File: config.mk
export PLATFORM = asap7
export DESIGN_NAME = rv_alu_encode
export DESIGN_NICKNAME = d
export VERILOG_FILES = /design/src/rtl/rv_alu_encode.sv
export SDC_FILE = /design/constraint.sdc
export NUM_CORES = 1
export LEC_CHECK = 0
export BUFFER_PORTS_ARGS = -buffer_cell BUFx4_ASAP7_75t_R
export CORE_MARGIN = 0.75
export CORE_UTILIZATION = 40
export CORNER = BC
export CTS_BUF_LIST = BUFx16f_ASAP7_75t_R
export DETAILED_ROUTE_END_ITERATION = 16
export HOLD_SLACK_MARGIN = 5.0
export PLACE_DENSITY = 0.6
export SYNTH_ARGS = -nofsm -noshare
export SYNTH_HDL_FRONTEND = slang
export SYNTH_SLANG_ARGS = --single-unit
export TNS_END_PERCENT = 30
File: constraint.sdc
# times in ps, capacitances in fF
create_clock -name clk -period 230 [get_ports clk]
set_clock_uncertainty 5 [all_clocks]
set_input_delay 23 -clock clk [delete_from_list [all_inputs] [get_ports clk]]
set_output_delay 23 -clock clk [all_outputs]
set_load 1 [all_outputs]
File: src/rtl/rv_alu_encode.sv
// Encodes ALU R-type requests (ADD/SUB/AND/OR) into RV32I instruction words,
// buffered through a small FIFO; illegal op codes are dropped and counted.
module rv_alu_encode #(
    parameter int unsigned FIFO_DEPTH = 2
) (
    input  logic        clk,
    input  logic        rst_n,
    input  logic        in_valid,
    output logic        in_ready,
    input  logic [3:0]  in_alu_op,
    input  logic [4:0]  in_rd,
    input  logic [4:0]  in_rs1,
    input  logic [4:0]  in_rs2,
    output logic        out_valid,
    input  logic        out_ready,
    output logic [31:0] out_instr,
    output logic        err,
    output logic [7:0]  err_count,
    output logic [15:0] enc_count
);

    localparam int unsigned AW = (FIFO_DEPTH > 1) ? $clog2(FIFO_DEPTH) : 1;
    localparam int unsigned CW = AW + 1;

    typedef enum logic [3:0] {
        OP_ADD = 4'd0,
        OP_SUB = 4'd1,
        OP_AND = 4'd2,
        OP_OR  = 4'd3
    } alu_op_e;

    localparam logic [6:0] OPC_OP = 7'b0110011;

    logic [31:0]   r_mem [FIFO_DEPTH];
    logic [AW-1:0] r_wr_ptr;
    logic [AW-1:0] r_rd_ptr;
    logic [CW-1:0] r_count;
    logic          r_err;
    logic [7:0]    r_err_count;
    logic [15:0]   r_enc_count;

    logic          w_full;
    logic          w_empty;
    logic          w_accept;
    logic          w_legal;
    logic          w_push;
    logic          w_pop;
    logic [6:0]    w_funct7;
    logic [2:0]    w_funct3;
    logic [31:0]   w_word;

    assign w_full   = (r_count == CW'(FIFO_DEPTH));
    assign w_empty  = (r_count == '0);
    assign w_legal  = (in_alu_op < 4'd4);
    assign w_accept = in_valid && !w_full;
    assign w_push   = w_accept && w_legal;
    assign w_pop    = !w_empty && out_ready;

    always_comb begin
        w_funct7 = 7'b0000000;
        w_funct3 = 3'b000;
        case (alu_op_e'(in_alu_op))
            OP_ADD: begin
                w_funct7 = 7'b0000000;
                w_funct3 = 3'b000;
            end
            OP_SUB: begin
                w_funct7 = 7'b0100000;
                w_funct3 = 3'b000;
            end
            OP_AND: begin
                w_funct7 = 7'b0000000;
                w_funct3 = 3'b111;
            end
            OP_OR: begin
                w_funct7 = 7'b0000000;
                w_funct3 = 3'b110;
            end
            default: begin
                w_funct7 = 7'b0000000;
                w_funct3 = 3'b000;
            end
        endcase
        w_word = {w_funct7, in_rs2, in_rs1, w_funct3, in_rd, OPC_OP};
    end

    // Storage is reset so the head reads as zero out of reset.
    always_ff @(posedge clk or negedge rst_n) begin
        if (!rst_n) begin
            for (int unsigned i = 0; i < FIFO_DEPTH; i++) begin
                r_mem[i] <= '0;
            end
        end else if (w_push) begin
            r_mem[r_wr_ptr] <= w_word;
        end
    end

    always_ff @(posedge clk or negedge rst_n) begin
        if (!rst_n) begin
            r_wr_ptr <= '0;
            r_rd_ptr <= '0;
            r_count  <= '0;
        end else begin
            if (w_push) begin
                r_wr_ptr <= r_wr_ptr + AW'(1);
            end
            if (w_pop) begin
                r_rd_ptr <= r_rd_ptr + AW'(1);
            end
            case ({w_push, w_pop})
                2'b10:   r_count <= r_count + CW'(1);
                2'b01:   r_count <= r_count - CW'(1);
                default: r_count <= r_count;
            endcase
        end
    end

    always_ff @(posedge clk or negedge rst_n) begin
        if (!rst_n) begin
            r_err       <= 1'b0;
            r_err_count <= '0;
            r_enc_count <= '0;
        end else begin
            r_err <= w_accept && !w_legal;
            if (w_accept && !w_legal && (r_err_count != 8'hFF)) begin
                r_err_count <= r_err_count + 8'd1;
            end
            if (w_push) begin
                r_enc_count <= r_enc_count + 16'd1;
            end
        end
    end

    assign in_ready  = !w_full;
    assign out_valid = !w_empty;
    assign out_instr = r_mem[r_rd_ptr];
    assign err       = r_err;
    assign err_count = r_err_count;
    assign enc_count = r_enc_count;

endmodule

## Word level (Yosys, flattened, before mapping)

Cells that the tools add are included.

| storage, ports and cells | value |
|---|---|
| bits in registers | 93 |
| input bits | 23 |
| output and inout bits | 59 |

| cells by class | value |
|---|---|
| $add $sub $neg | 6 |
| order comparisons | 4 |
| eq/ne operators | 7 |
| muxes and demuxes | 9 |
| bitwise logic cells | 2 |
| reduce and logical (&&, ||, !) cells | 11 |

Operators with widths:

| kind | count |
|---|---|
| two-way mux 32 bit | 4 |
| bitwise mux 64 bit | 1 |
| demux 32 bit (select 1 bit) | 1 |
| adder 16 x 1 -> 16 bit, second input constant | 1 |
| adder 8 x 1 -> 8 bit, second input constant | 1 |
| equality test 4 x 2 -> 1 bit, second input constant | 2 |
| inequality test 8 bit, second input constant | 1 |
| logical AND 1 bit | 6 |
| two-way mux 6 bit | 1 |
| case mux 3 bit (2 select lines) | 1 |
| equality test 2 bit, second input constant | 2 |
| equality test 4 x 1 -> 1 bit, second input constant | 1 |
| greater-or-equal comparator 2 bit, second input constant | 2 |
| < comparator 4 x 3 -> 1 bit, second input constant | 1 |
| inverter 1 -> 2 bit | 2 |
| case mux 2 bit (2 select lines) | 1 |
| logical NOT 1 bit | 3 |
| adder 1 bit, second input constant | 2 |
| adder 2 x 1 -> 2 bit, second input constant | 1 |
| equality test 2 x 1 -> 1 bit, second input constant | 1 |
| logical NOT 2 bit | 1 |
| < comparator 2 x 1 -> 1 bit, second input constant | 1 |
| nonzero test 2 bit | 1 |
| subtractor 2 x 1 -> 2 bit, second input constant | 1 |

## Depth between registers and ports, before layout

Gate-level depths: netlist of run 1.

| depth | value |
|---|---|
| word-level depth | 6 |
| depth in mapped cells | 6 |
| mapped depth without buffers | 5 |

## Least setup slack after synthesis of run 1

OpenSTA, ideal clock, no wires.

| timing path | value |
|---|---|
| path type | register to register |
| start point | reg r_enc_count[0], in the netlist enc_count[0] |
| end point | reg r_enc_count[8], in the netlist enc_count[8] |
| setup time | 15.2 ps |
| data arrival time | 160.5 ps |
| slack | 49.2 ps |
| cell stages (with the launch flop) | 6 |
| path buffers | 1 |
| cell sequence | DFFASRHQNx1 OR4x1 OR2x2 BUFx6f OR5x1 XNOR2x1 |

| on the way | value |
|---|---|
| cells in the longest elaborated chain, start to end | 1 |

RTL lines:

| item | line | source |
|---|---|---|
| start: declaration | 40 | `logic [15:0] r_enc_count;` |
| start signal: assignment | 129 | `r_enc_count <= r_enc_count + 16'd1;` |
| adder 16 x 1 -> 16 bit | 129 |  |

Every way passes these cells.
A chain may end at the register's enable or synchronous reset.

## Final worst setup path of run 1

| timing path | value |
|---|---|
| start point | reg r_count[1] |
| end point | reg r_mem[15] in the netlist's numbering |

| on the way | value |
|---|---|
| cells in the longest elaborated chain, start to end | 4 |

RTL lines:

| item | line | source |
|---|---|---|
| start: declaration | 37 | `logic [CW-1:0] r_count;` |
| start signal: assignment | 111 | `2'b10: r_count <= r_count + CW'(1);` |
| start signal: assignment | 112 | `2'b01: r_count <= r_count - CW'(1);` |
| start signal: assignment | 113 | `default: r_count <= r_count;` |
| equality test 2 bit | 52 | `assign w_full = (r_count == CW'(FIFO_DEPTH));` |
| logical NOT 1 bit | 55 | `assign w_accept = in_valid && !w_full;` |
| logical AND 1 bit | 55 |  |
| logical AND 1 bit | 56 | `assign w_push = w_accept && w_legal;` |
| end signal: indexed assignment | 94 | `r_mem[r_wr_ptr] <= w_word;` |
| end: declaration | 34 | `logic [31:0] r_mem [FIFO_DEPTH];` |

Every way passes these cells.

==> results of run 1 <==
## Yosys cell counts (3+ instances only)
cell,n
NAND2x1,22
BUFx2,27
OAI21x1,4
DFFASRHQNx1,67
XNOR2x2,13
AND4x1,3
AO21x1,19
AND3x1,17
OR2x2,5
OA21x2,40
NOR2x1,7
XNOR2x1,8
OR3x1,26
INVx1,66
OR4x1,14
AND2x2,3
OR5x1,5
## cell families after synthesis
family | Yosys count | share of synthesized area (%)
and+or+nand+nor | 104 | 18.81
buffers and inverters | 98 | 10.48
DFF | 67 | 49.73
xor gates and xnor gates | 21 | 6.823
AOI/OAI and AO/OA | 69 | 13.99
other | 2 | 0.1713
## stage by stage
stage | total power (W) | cell area (µm²) | hold WS [ps] | setup WS, ps
2_1_floorplan | 0.001515 | 54.31 | 1.097 | 49.24
3_3_place_gp | 0.001853 | 62.34 | 32.84 | 35.02
3_5_place_dp | 0.001860 | 62.34 | 33.02 | 33.12
4_1_cts | 0.002419 | 65.86 | 8.907 | 28.18
5_1_grt | 0.002487 | 65.86 | 9.144 | 22.95
6_report | 0.002401 | 65.86 | 4.424 | 27.45
## registers in the layout (all words and copies together), names as in the netlist
register	count
r_rd_ptr	1
r_count	2
r_mem	38
r_wr_ptr	1
err	1
enc_count	16
err_count	8
## layer usage
layer | wire length [µm] | GRT usage [%] | share of wire [%] | vias up
M7 | 0 | 0 | 0 | -
M6 | 0 | 0 | 0 | 0
M5 | 38 | 3.190 | 3.9 | 0
M4 | 93 | 2.491 | 9.6 | 49
M3 | 448 | 14.68 | 46 | 204
M2 | 387 | 17.50 | 40 | 1947
M1 | - | - | - | 1335
## power by group through the flow
stage / Sequential [W] / Clock, W / Combinational, W
3_5_place_dp: 0.000816 / 0 / 0.00104
3_3_place_gp: 0.000814 / 0 / 0.00104
6_report: 0.000810 / 0.000553 / 0.00104
2_1_floorplan: 0.000799 / 0 / 0.000717
5_1_grt: 0.000822 / 0.000574 / 0.00109
4_1_cts: 0.000810 / 0.000559 / 0.00105
## worst paths after layout
kind | endpoint | slack, ps | depth (start not counted)
worst min-delay path | enc_count[15] | 4 | 2
min in group clk | r_mem[43] | 10 | 3
worst min register to register | r_mem[12] | 33 | 1
worst max-delay path | r_mem[15] | 27 | 4
max in group asynchronous | r_mem[40] | 155 | 2
worst max register to register | r_mem[15] | 27 | 4
## critical path, cell delays in order (launching register included)
cell,delay [ps]
DFFASRHQNx1,45
INVx2,15
AO211x2,50
NOR2x2,41
OA21x2,30
## layout make-up
cell class                      instances  share of cell area [%]
Sequential cell                        67                   38.57
Timing Repair Buffer                   84                   12.66
Tap cell                               82                   3.631
Clock buffer                            9                   4.383
Multi-Input combinational cell        194                   30.73
Clock inverter                          6                  0.5092
Tie cell                               76                   5.048
Inverter                               67                   4.472
==> results.cfg, run 1 <==
[route]
drtPass1Iterations = 3
drt_iter0_markers = 114
ant_nets = 0
viasPerCell = 6.043
wl_per_cell_um = 1.655
vias = 3535
drc_errors = 0
wl_um = 968

[floorplanning]
start_util_pct = 40.88
num_rows = 41
die_h_um = 12.80
die_area_um2 = 163.8
core_area_um2 = 124.9
io_pins = 82
die_x_um = 12.80

[timing]
hold_violations = 0
tightest_slew_ps = 186.6
post-route-period-util_pct = 88.07
drv_slew = 0
max_slew_margin_pct = 41.69
min_period_ps = 202.5
fmax_ghz = 4.937
fin_setup_tns_ps = 0
rsz0062_at_grt = false
finalSetupViolCount = 0

[clock_tree]
clk_pin_slew_worst_paths_ps = 8
htreeDepth = 3
clock-root-buffer = BUFx16f
cts_buffer_depth = 2
clock_sinks = 67
tritoncts = built
clock_latency_ps = 36
numCtsBuffers = 9
cts_setup_buffers = 0
cts_resized = 0
cts_hold_buf = 4

[worst_setup_path]
setup.worst_path.class = reg2reg
cp-start-kind = flip-flop
worst-path-max-fanout = 22
cp-end-kind = flip-flop
r2r-start = r_count[1]
arrival_ps = 228
required_ps = 255
crit_start = r_count[1]

[synthesis]
synth_seq_cells = 67
synth_ff_type = DFFASRHQNx1
mappedNetlistArea_um2 = 51.07
synth_cell_types = 28
synth_area_leaders = DFFASRHQNx1 (50%), OA21x2 (8.0%), INVx1 (5.7%)
yosys_warnings = 1
synthArstFlopShare_pct = 100.0
synth_top_area_share_pct = 49.73
synth_top_area_cell = DFFASRHQNx1
syn_inst = 361
syn_area_per_cell_um2 = 0.1415
ys_seq_area_share_pct = 49.73

[worst_hold_path]
hold_path_class = in2async

[power_and_ir_drop]
seqPwrFrac_pct = 33.7
power.density_nw_per_um2 = 36460
internal-power_w = 0.001654
clockPowerShare_pct = 23.0
peakVddDrop_v = 0.01428
p_switching_w = 0.0007470
leakagePower_nw = 33.61
swShare_pct = 31.11
share_comb_of_total_power_pct = 43.2

[global_routing]
grt_pass1_wl_um = 1628
grt_util_all_layers_pct = 7.668
grt_overflow = 0
grt_max_degree = 68
grt_pass1_vias = 3497

[placement]
place_congestion = 0.5325
numPortBuffers = 72
dp.cells = 566
dp_hpwl_um = 676.5

[cells_and_area]
fin_nets = 522
final_common_cell = BUFx4
seq_area_um2 = 25.40
multi_input_area_um2 = 20.24
area_growth_pct = 28.95
final_cells = 585
post-route-util_pct = 52.71
num_antenna_cells = 0
final_cell_mix = BUFx4 (72), INVx1 (67), DFFASRHQNx1 (67), TIEHIx1 (67), OA21x2 (40)
drive_gt1_share_pct = 33.00
fillCellCount = 692

[outcome]
status = completed

[job]
drv_cap = 0
No activity file was read; power rests on OpenSTA's default activity.
==> inputs of run 2 (changes only) <==
--- a/config.mk
+++ b/config.mk
@@ -13,2 +13,3 @@
 export DETAILED_ROUTE_END_ITERATION = 16
+export GPL_TIMING_DRIVEN = 0
 export HOLD_SLACK_MARGIN = 5.0
--- a/constraint.sdc
+++ b/constraint.sdc
@@ -5,2 +5,2 @@
 set_output_delay 23 -clock clk [all_outputs]
-set_load 1 [all_outputs]
+set_load 2 [all_outputs]
==> run 2 against run 1 <==
Setup slack worse by 11 ps. Hold slack better by 2.6 ps. Cell area is 2.7% higher. Wire length is 6.5% higher. Largest cell class unchanged. Critical path type is now reg2out. Die area stayed put. Highest routed layer unchanged. Critical path depth stayed put.
==> results.cfg, run 2 (synthesis gave the netlist of run 1 again) <==
[cells_and_area]
fin_nets = 545
final_common_cell = BUFx4
final_cell_mix = BUFx4 (72), INVx1 (67), DFFASRHQNx1 (67), TIEHIx1 (67), OA21x2 (40)
area_growth_pct = 32.49
num_antenna_cells = 0
final_cell_area_um2 = 67.67
final_cells = 609
drive_gt1_share_pct = 36.05
largest_register_ffs = 38
fillCellCount = 702
top_register = r_mem

[clock_tree]
cts_setup_buffers = 0
tritoncts = built
clock_sinks = 67
htreeDepth = 3
clock-root-buffer = BUFx16f
clk_pin_slew_worst_paths_ps = 8
cts_resized = 0
cts_buffer_depth = 2
clock_latency_ps = 38
numCtsBuffers = 9

[placement]
dp.cells = 589
dp_hpwl_um = 722.5
numPortBuffers = 72
dpl_cell_area_um2 = 64.05
place_congestion = 0.5337

[route]
drtPass1Iterations = 2
wl_per_cell_um = 1.693
wl_m3_um = 484
wl_m2_um = 420
drc_errors = 0
wl_um = 1031
ant_nets = 0
drt_iter0_markers = 72
dr_wl_m4_um = 90
vias = 3633
viasPerCell = 5.966

[timing]
drv_slew = 0
max_slew_margin_pct = 54.74
rsz0062_at_grt = false
finalSetupViolCount = 0
fmax_ghz = 4.672
tightest_slew_ps = 144.8
hold_violations = 0
min_period_ps = 214.0
post-route-period-util_pct = 93.06
fin_setup_tns_ps = 0

[floorplanning]
die_h_um = 12.80
start_util_pct = 40.88
num_rows = 41
io_pins = 82
die_x_um = 12.80
core_area_um2 = 124.9
die_area_um2 = 163.8

[worst_setup_path]
cp-end-kind = output port
arrival_ps = 186
worst-path-max-fanout = 10
cp-start-kind = flip-flop
required_ps = 202
setup.worst_path.class = reg2out

[global_routing]
grt_pass1_wl_um = 1663
grt_pass1_vias = 3415
grt_overflow = 0
grt_max_degree = 68
grt_util_all_layers_pct = 8.009

[power_and_ir_drop]
leakagePower_nw = 35.36
p_total_w = 0.002511
peakVddDrop_v = 0.01591
power.density_nw_per_um2 = 37100

[worst_hold_path]
hold_path_class = in2async

[job]
drv_cap = 0

[outcome]
status = completed
[run 2: cell types whose count changed in the layout (fill, tap and decap cells not counted), sizes merged]
cell,before,now
INV,73,74
BUF,93,116
[run 2: area by class of cell]
type / count / area (µm²) / area share (%)
plain buffers: 31 / 2.406 / 3.555
clock buffers: 9 / 2.887 / 4.266
clock inverters: 7 / 0.4374 / 0.6464
inverters: 67 / 2.945 / 4.353
multi-input cells: 194 / 20.24 / 29.91
flip-flops and latches: 67 / 25.40 / 37.54
well taps: 82 / 2.391 / 3.534
tie cells: 76 / 3.324 / 4.913
repair buffers: 76 / 7.640 / 11.29
[run 2: power breakdown]
part	leakage (nW)	internal, W	total (W)	switching, W
logic	24.4	0.000632	0.00114	0.000505
registers	7.79	0.000680	0.000805	0.000125
clock network	3.20	0.000365	0.000568	0.000204
[run 2: what timing repair did]
action                                  4_1_cts  5_1_grt
hold endpoints to repair                      4        0
hold buffers                                  4        0
endpoints found under the setup margin        0        0
[run 2: per-stage QoR]
stage          utilization (%)  hold slack, ps  worst slack [ps]
2_1_floorplan                -           1.097             49.15
5_1_grt                  54.16           7.216             8.199
3_5_place_dp             51.27           33.20             30.54
3_3_place_gp             51.27           32.99             31.73
4_1_cts                  54.16           8.410             14.71
6_report                 54.16           6.979             15.96
[run 2: path summary, 6_finish.rpt]
path,start,to,slack (ps),depth (start not counted)
worst max-delay path,r_rd_ptr,out_instr[8],16,4
worst min-delay path,rst_n,enc_count[15],7,2
worst max register to register,r_count[1],r_mem[21],25,5
worst min register to register,r_mem[12],r_mem[12],34,1
max in group asynchronous,rst_n,r_mem[20],169,2
min in group clk,in_rs1[2],r_mem[49],9,3
[run 2: per-layer routing]
metal | global-route usage, % | part of all wire (%) | vias to the layer above
M5 | 2.832 | 3.5 | 0
M2 | 18.41 | 41 | 1993
M3 | 15.13 | 47 | 207
M4 | 3.199 | 8.7 | 48
M1 | - | - | 1385
M6 | 0 | 0 | 0
M7 | 0 | 0 | -
[run 2: worst max-delay path: stages, from the launching register on]
cell         delay (ps)
DFFASRHQNx1          43
BUFx2                32
BUFx2                31
OA21x2               22
BUFx4                18
==> inputs of run 3 (changes only) <==
CORE_UTILIZATION = 35   (was 40)
PLACE_DENSITY = 0.54   (was 0.6)
==> run 3 against run 2 <==
Power down 0.55%. Non-clock buffer count unchanged. Cell area about the same. Sequential share of layout area about the same. Combinational power about the same. Cell count up 0.82%. Maximum frequency up 0.75%. Die area up 13%. Setup slack better by 1.6 ps. Register-to-register slack about the same.
==> results.cfg, run 3 (synthesis gave the netlist of run 1 again) <==
[power_and_ir_drop]
peakVddDrop_v = 0.006225
leakagePower_nw = 35.26
p_total_w = 0.002497
power.density_nw_per_um2 = 36860

[cells_and_area]
fillCellCount = 792
final_cell_mix = BUFx4 (72), INVx1 (68), DFFASRHQNx1 (67), TIEHIx1 (67), OA21x2 (40)
num_antenna_cells = 0
area_growth_pct = 32.60
fin_nets = 545
final_common_cell = BUFx4
top_register = r_mem
largest_register_ffs = 38
drive_gt1_share_pct = 35.74

[clock_tree]
clock_latency_ps = 39
cts_setup_buffers = 0
tritoncts = built
clock-root-buffer = BUFx16f
clock_sinks = 67
clk_pin_slew_worst_paths_ps = 8
htreeDepth = 3
cts_resized = 0
cts_hold_buf = 4
numCtsBuffers = 9
cts_buffer_depth = 2

[placement]
dp_hpwl_um = 729.9
place_congestion = 0.5479
numPortBuffers = 72

[timing]
tightest_slew_ps = 169.8
min_period_ps = 212.4
hold_violations = 0
fmax_ghz = 4.707
post-route-period-util_pct = 92.37
finalSetupViolCount = 0
rsz0062_at_grt = false
drv_slew = 0
max_slew_margin_pct = 46.95
fin_setup_tns_ps = 0

[worst_setup_path]
crit_path_top_delay_cell = DFFASRHQNx1
required_ps = 202
setup.worst_path.class = reg2out
worst-path-max-fanout = 10
cp_num_cells = 4
arrival_ps = 184
crit_buf_inv = 3
cp-start-kind = flip-flop
crit_family = buffers and inverters
reg2reg_depth = 5
critical_path.max_stage_delay_ps = 43
cp_cell_sequence = BUFx2 -> BUFx2 -> OA21x2 -> BUFx4
crit_top_cell = BUFx2
cp-end-kind = output port

[floorplanning]
die_x_um = 13.58
die_area_um2 = 184.4
num_rows = 44
io_pins = 82
die_h_um = 13.58
start_util_pct = 35.70
core_area_um2 = 143.1

[route]
wl_per_cell_um = 1.702
top_layer = M5
vias = 3671
viasPerCell = 5.979
drt_iter0_markers = 71
drc_errors = 0
ant_nets = 0
dr_wl_m4_um = 84
drtPass1Iterations = 3
wl_m2_um = 425
wl_m3_um = 489
wl_um = 1045

[global_routing]
grt_pass1_wl_um = 1656
grt_max_degree = 68
grt_pass1_vias = 3459
grt_util_all_layers_pct = 7.321
grt_overflow = 0

[worst_hold_path]
hold_path_class = in2async

[job]
drv_cap = 0

[outcome]
status = completed
[run 3: per-stage QoR]
stage,hold WS [ps],utilization (%),cell area (µm²),instances,setup WS (ps)
after floorplan,1.097,-,54.31,435,49.15
after global placement,33.12,44.89,64.22,595,28.51
after detailed placement,33.56,44.89,64.22,595,28.80
after CTS,5.839,47.34,67.72,614,15.15
after global routing,7.450,47.34,67.72,614,10.96
final,3.101,47.34,67.72,614,17.56
[run 3: area by class of cell]
type                       count  area (µm²)  share of cell area [%]
tie                           76       3.324                   4.909
buffer                        31       2.406                   3.552
timing repair buffer          76       7.640                   11.28
inverter                      67       2.945                   4.349
clock inverter                 6      0.3208                  0.4736
sequential                    67       25.40                   37.50
multi-input combinational    194       20.24                   29.88
tap                           88       2.566                   3.789
clock buffer                   9       2.887                   4.263
[run 3: where the power goes]
part | switching, W | internal, W
Clock | 0.000194 | 0.000361
Sequential | 0.000126 | 0.000681
Combinational | 0.000503 | 0.000632
Total | 0.000823 | 0.00167
[run 3: worst reg2reg max path, stage delays in order (launching register included)]
cell and delay, ps:
DFFASRHQNx1 56, INVx2 19, AO211x2 37, NOR2x2 24
BUFx2 34, OA21x2 24
[run 3: metal layers]
layer	GRT usage [%]	vias up
M1	-	1386
M3	13.74	209
M5	3.189	0
M2	16.70	2017
M6	0	0
M4	2.450	59
M7	0	-
[run 3: path summary, 6_finish.rpt]
kind                                  from       endpoint  slack, ps
worst max register to register  r_count[1]      r_mem[24]         25
worst min register to register   r_mem[30]      r_mem[30]         34
max in group asynchronous            rst_n   err_count[7]        161
worst max-delay path              r_rd_ptr  out_instr[30]         18
worst min-delay path                 rst_n  enc_count[15]          3
min in group clk                  in_rd[1]      r_mem[40]          9
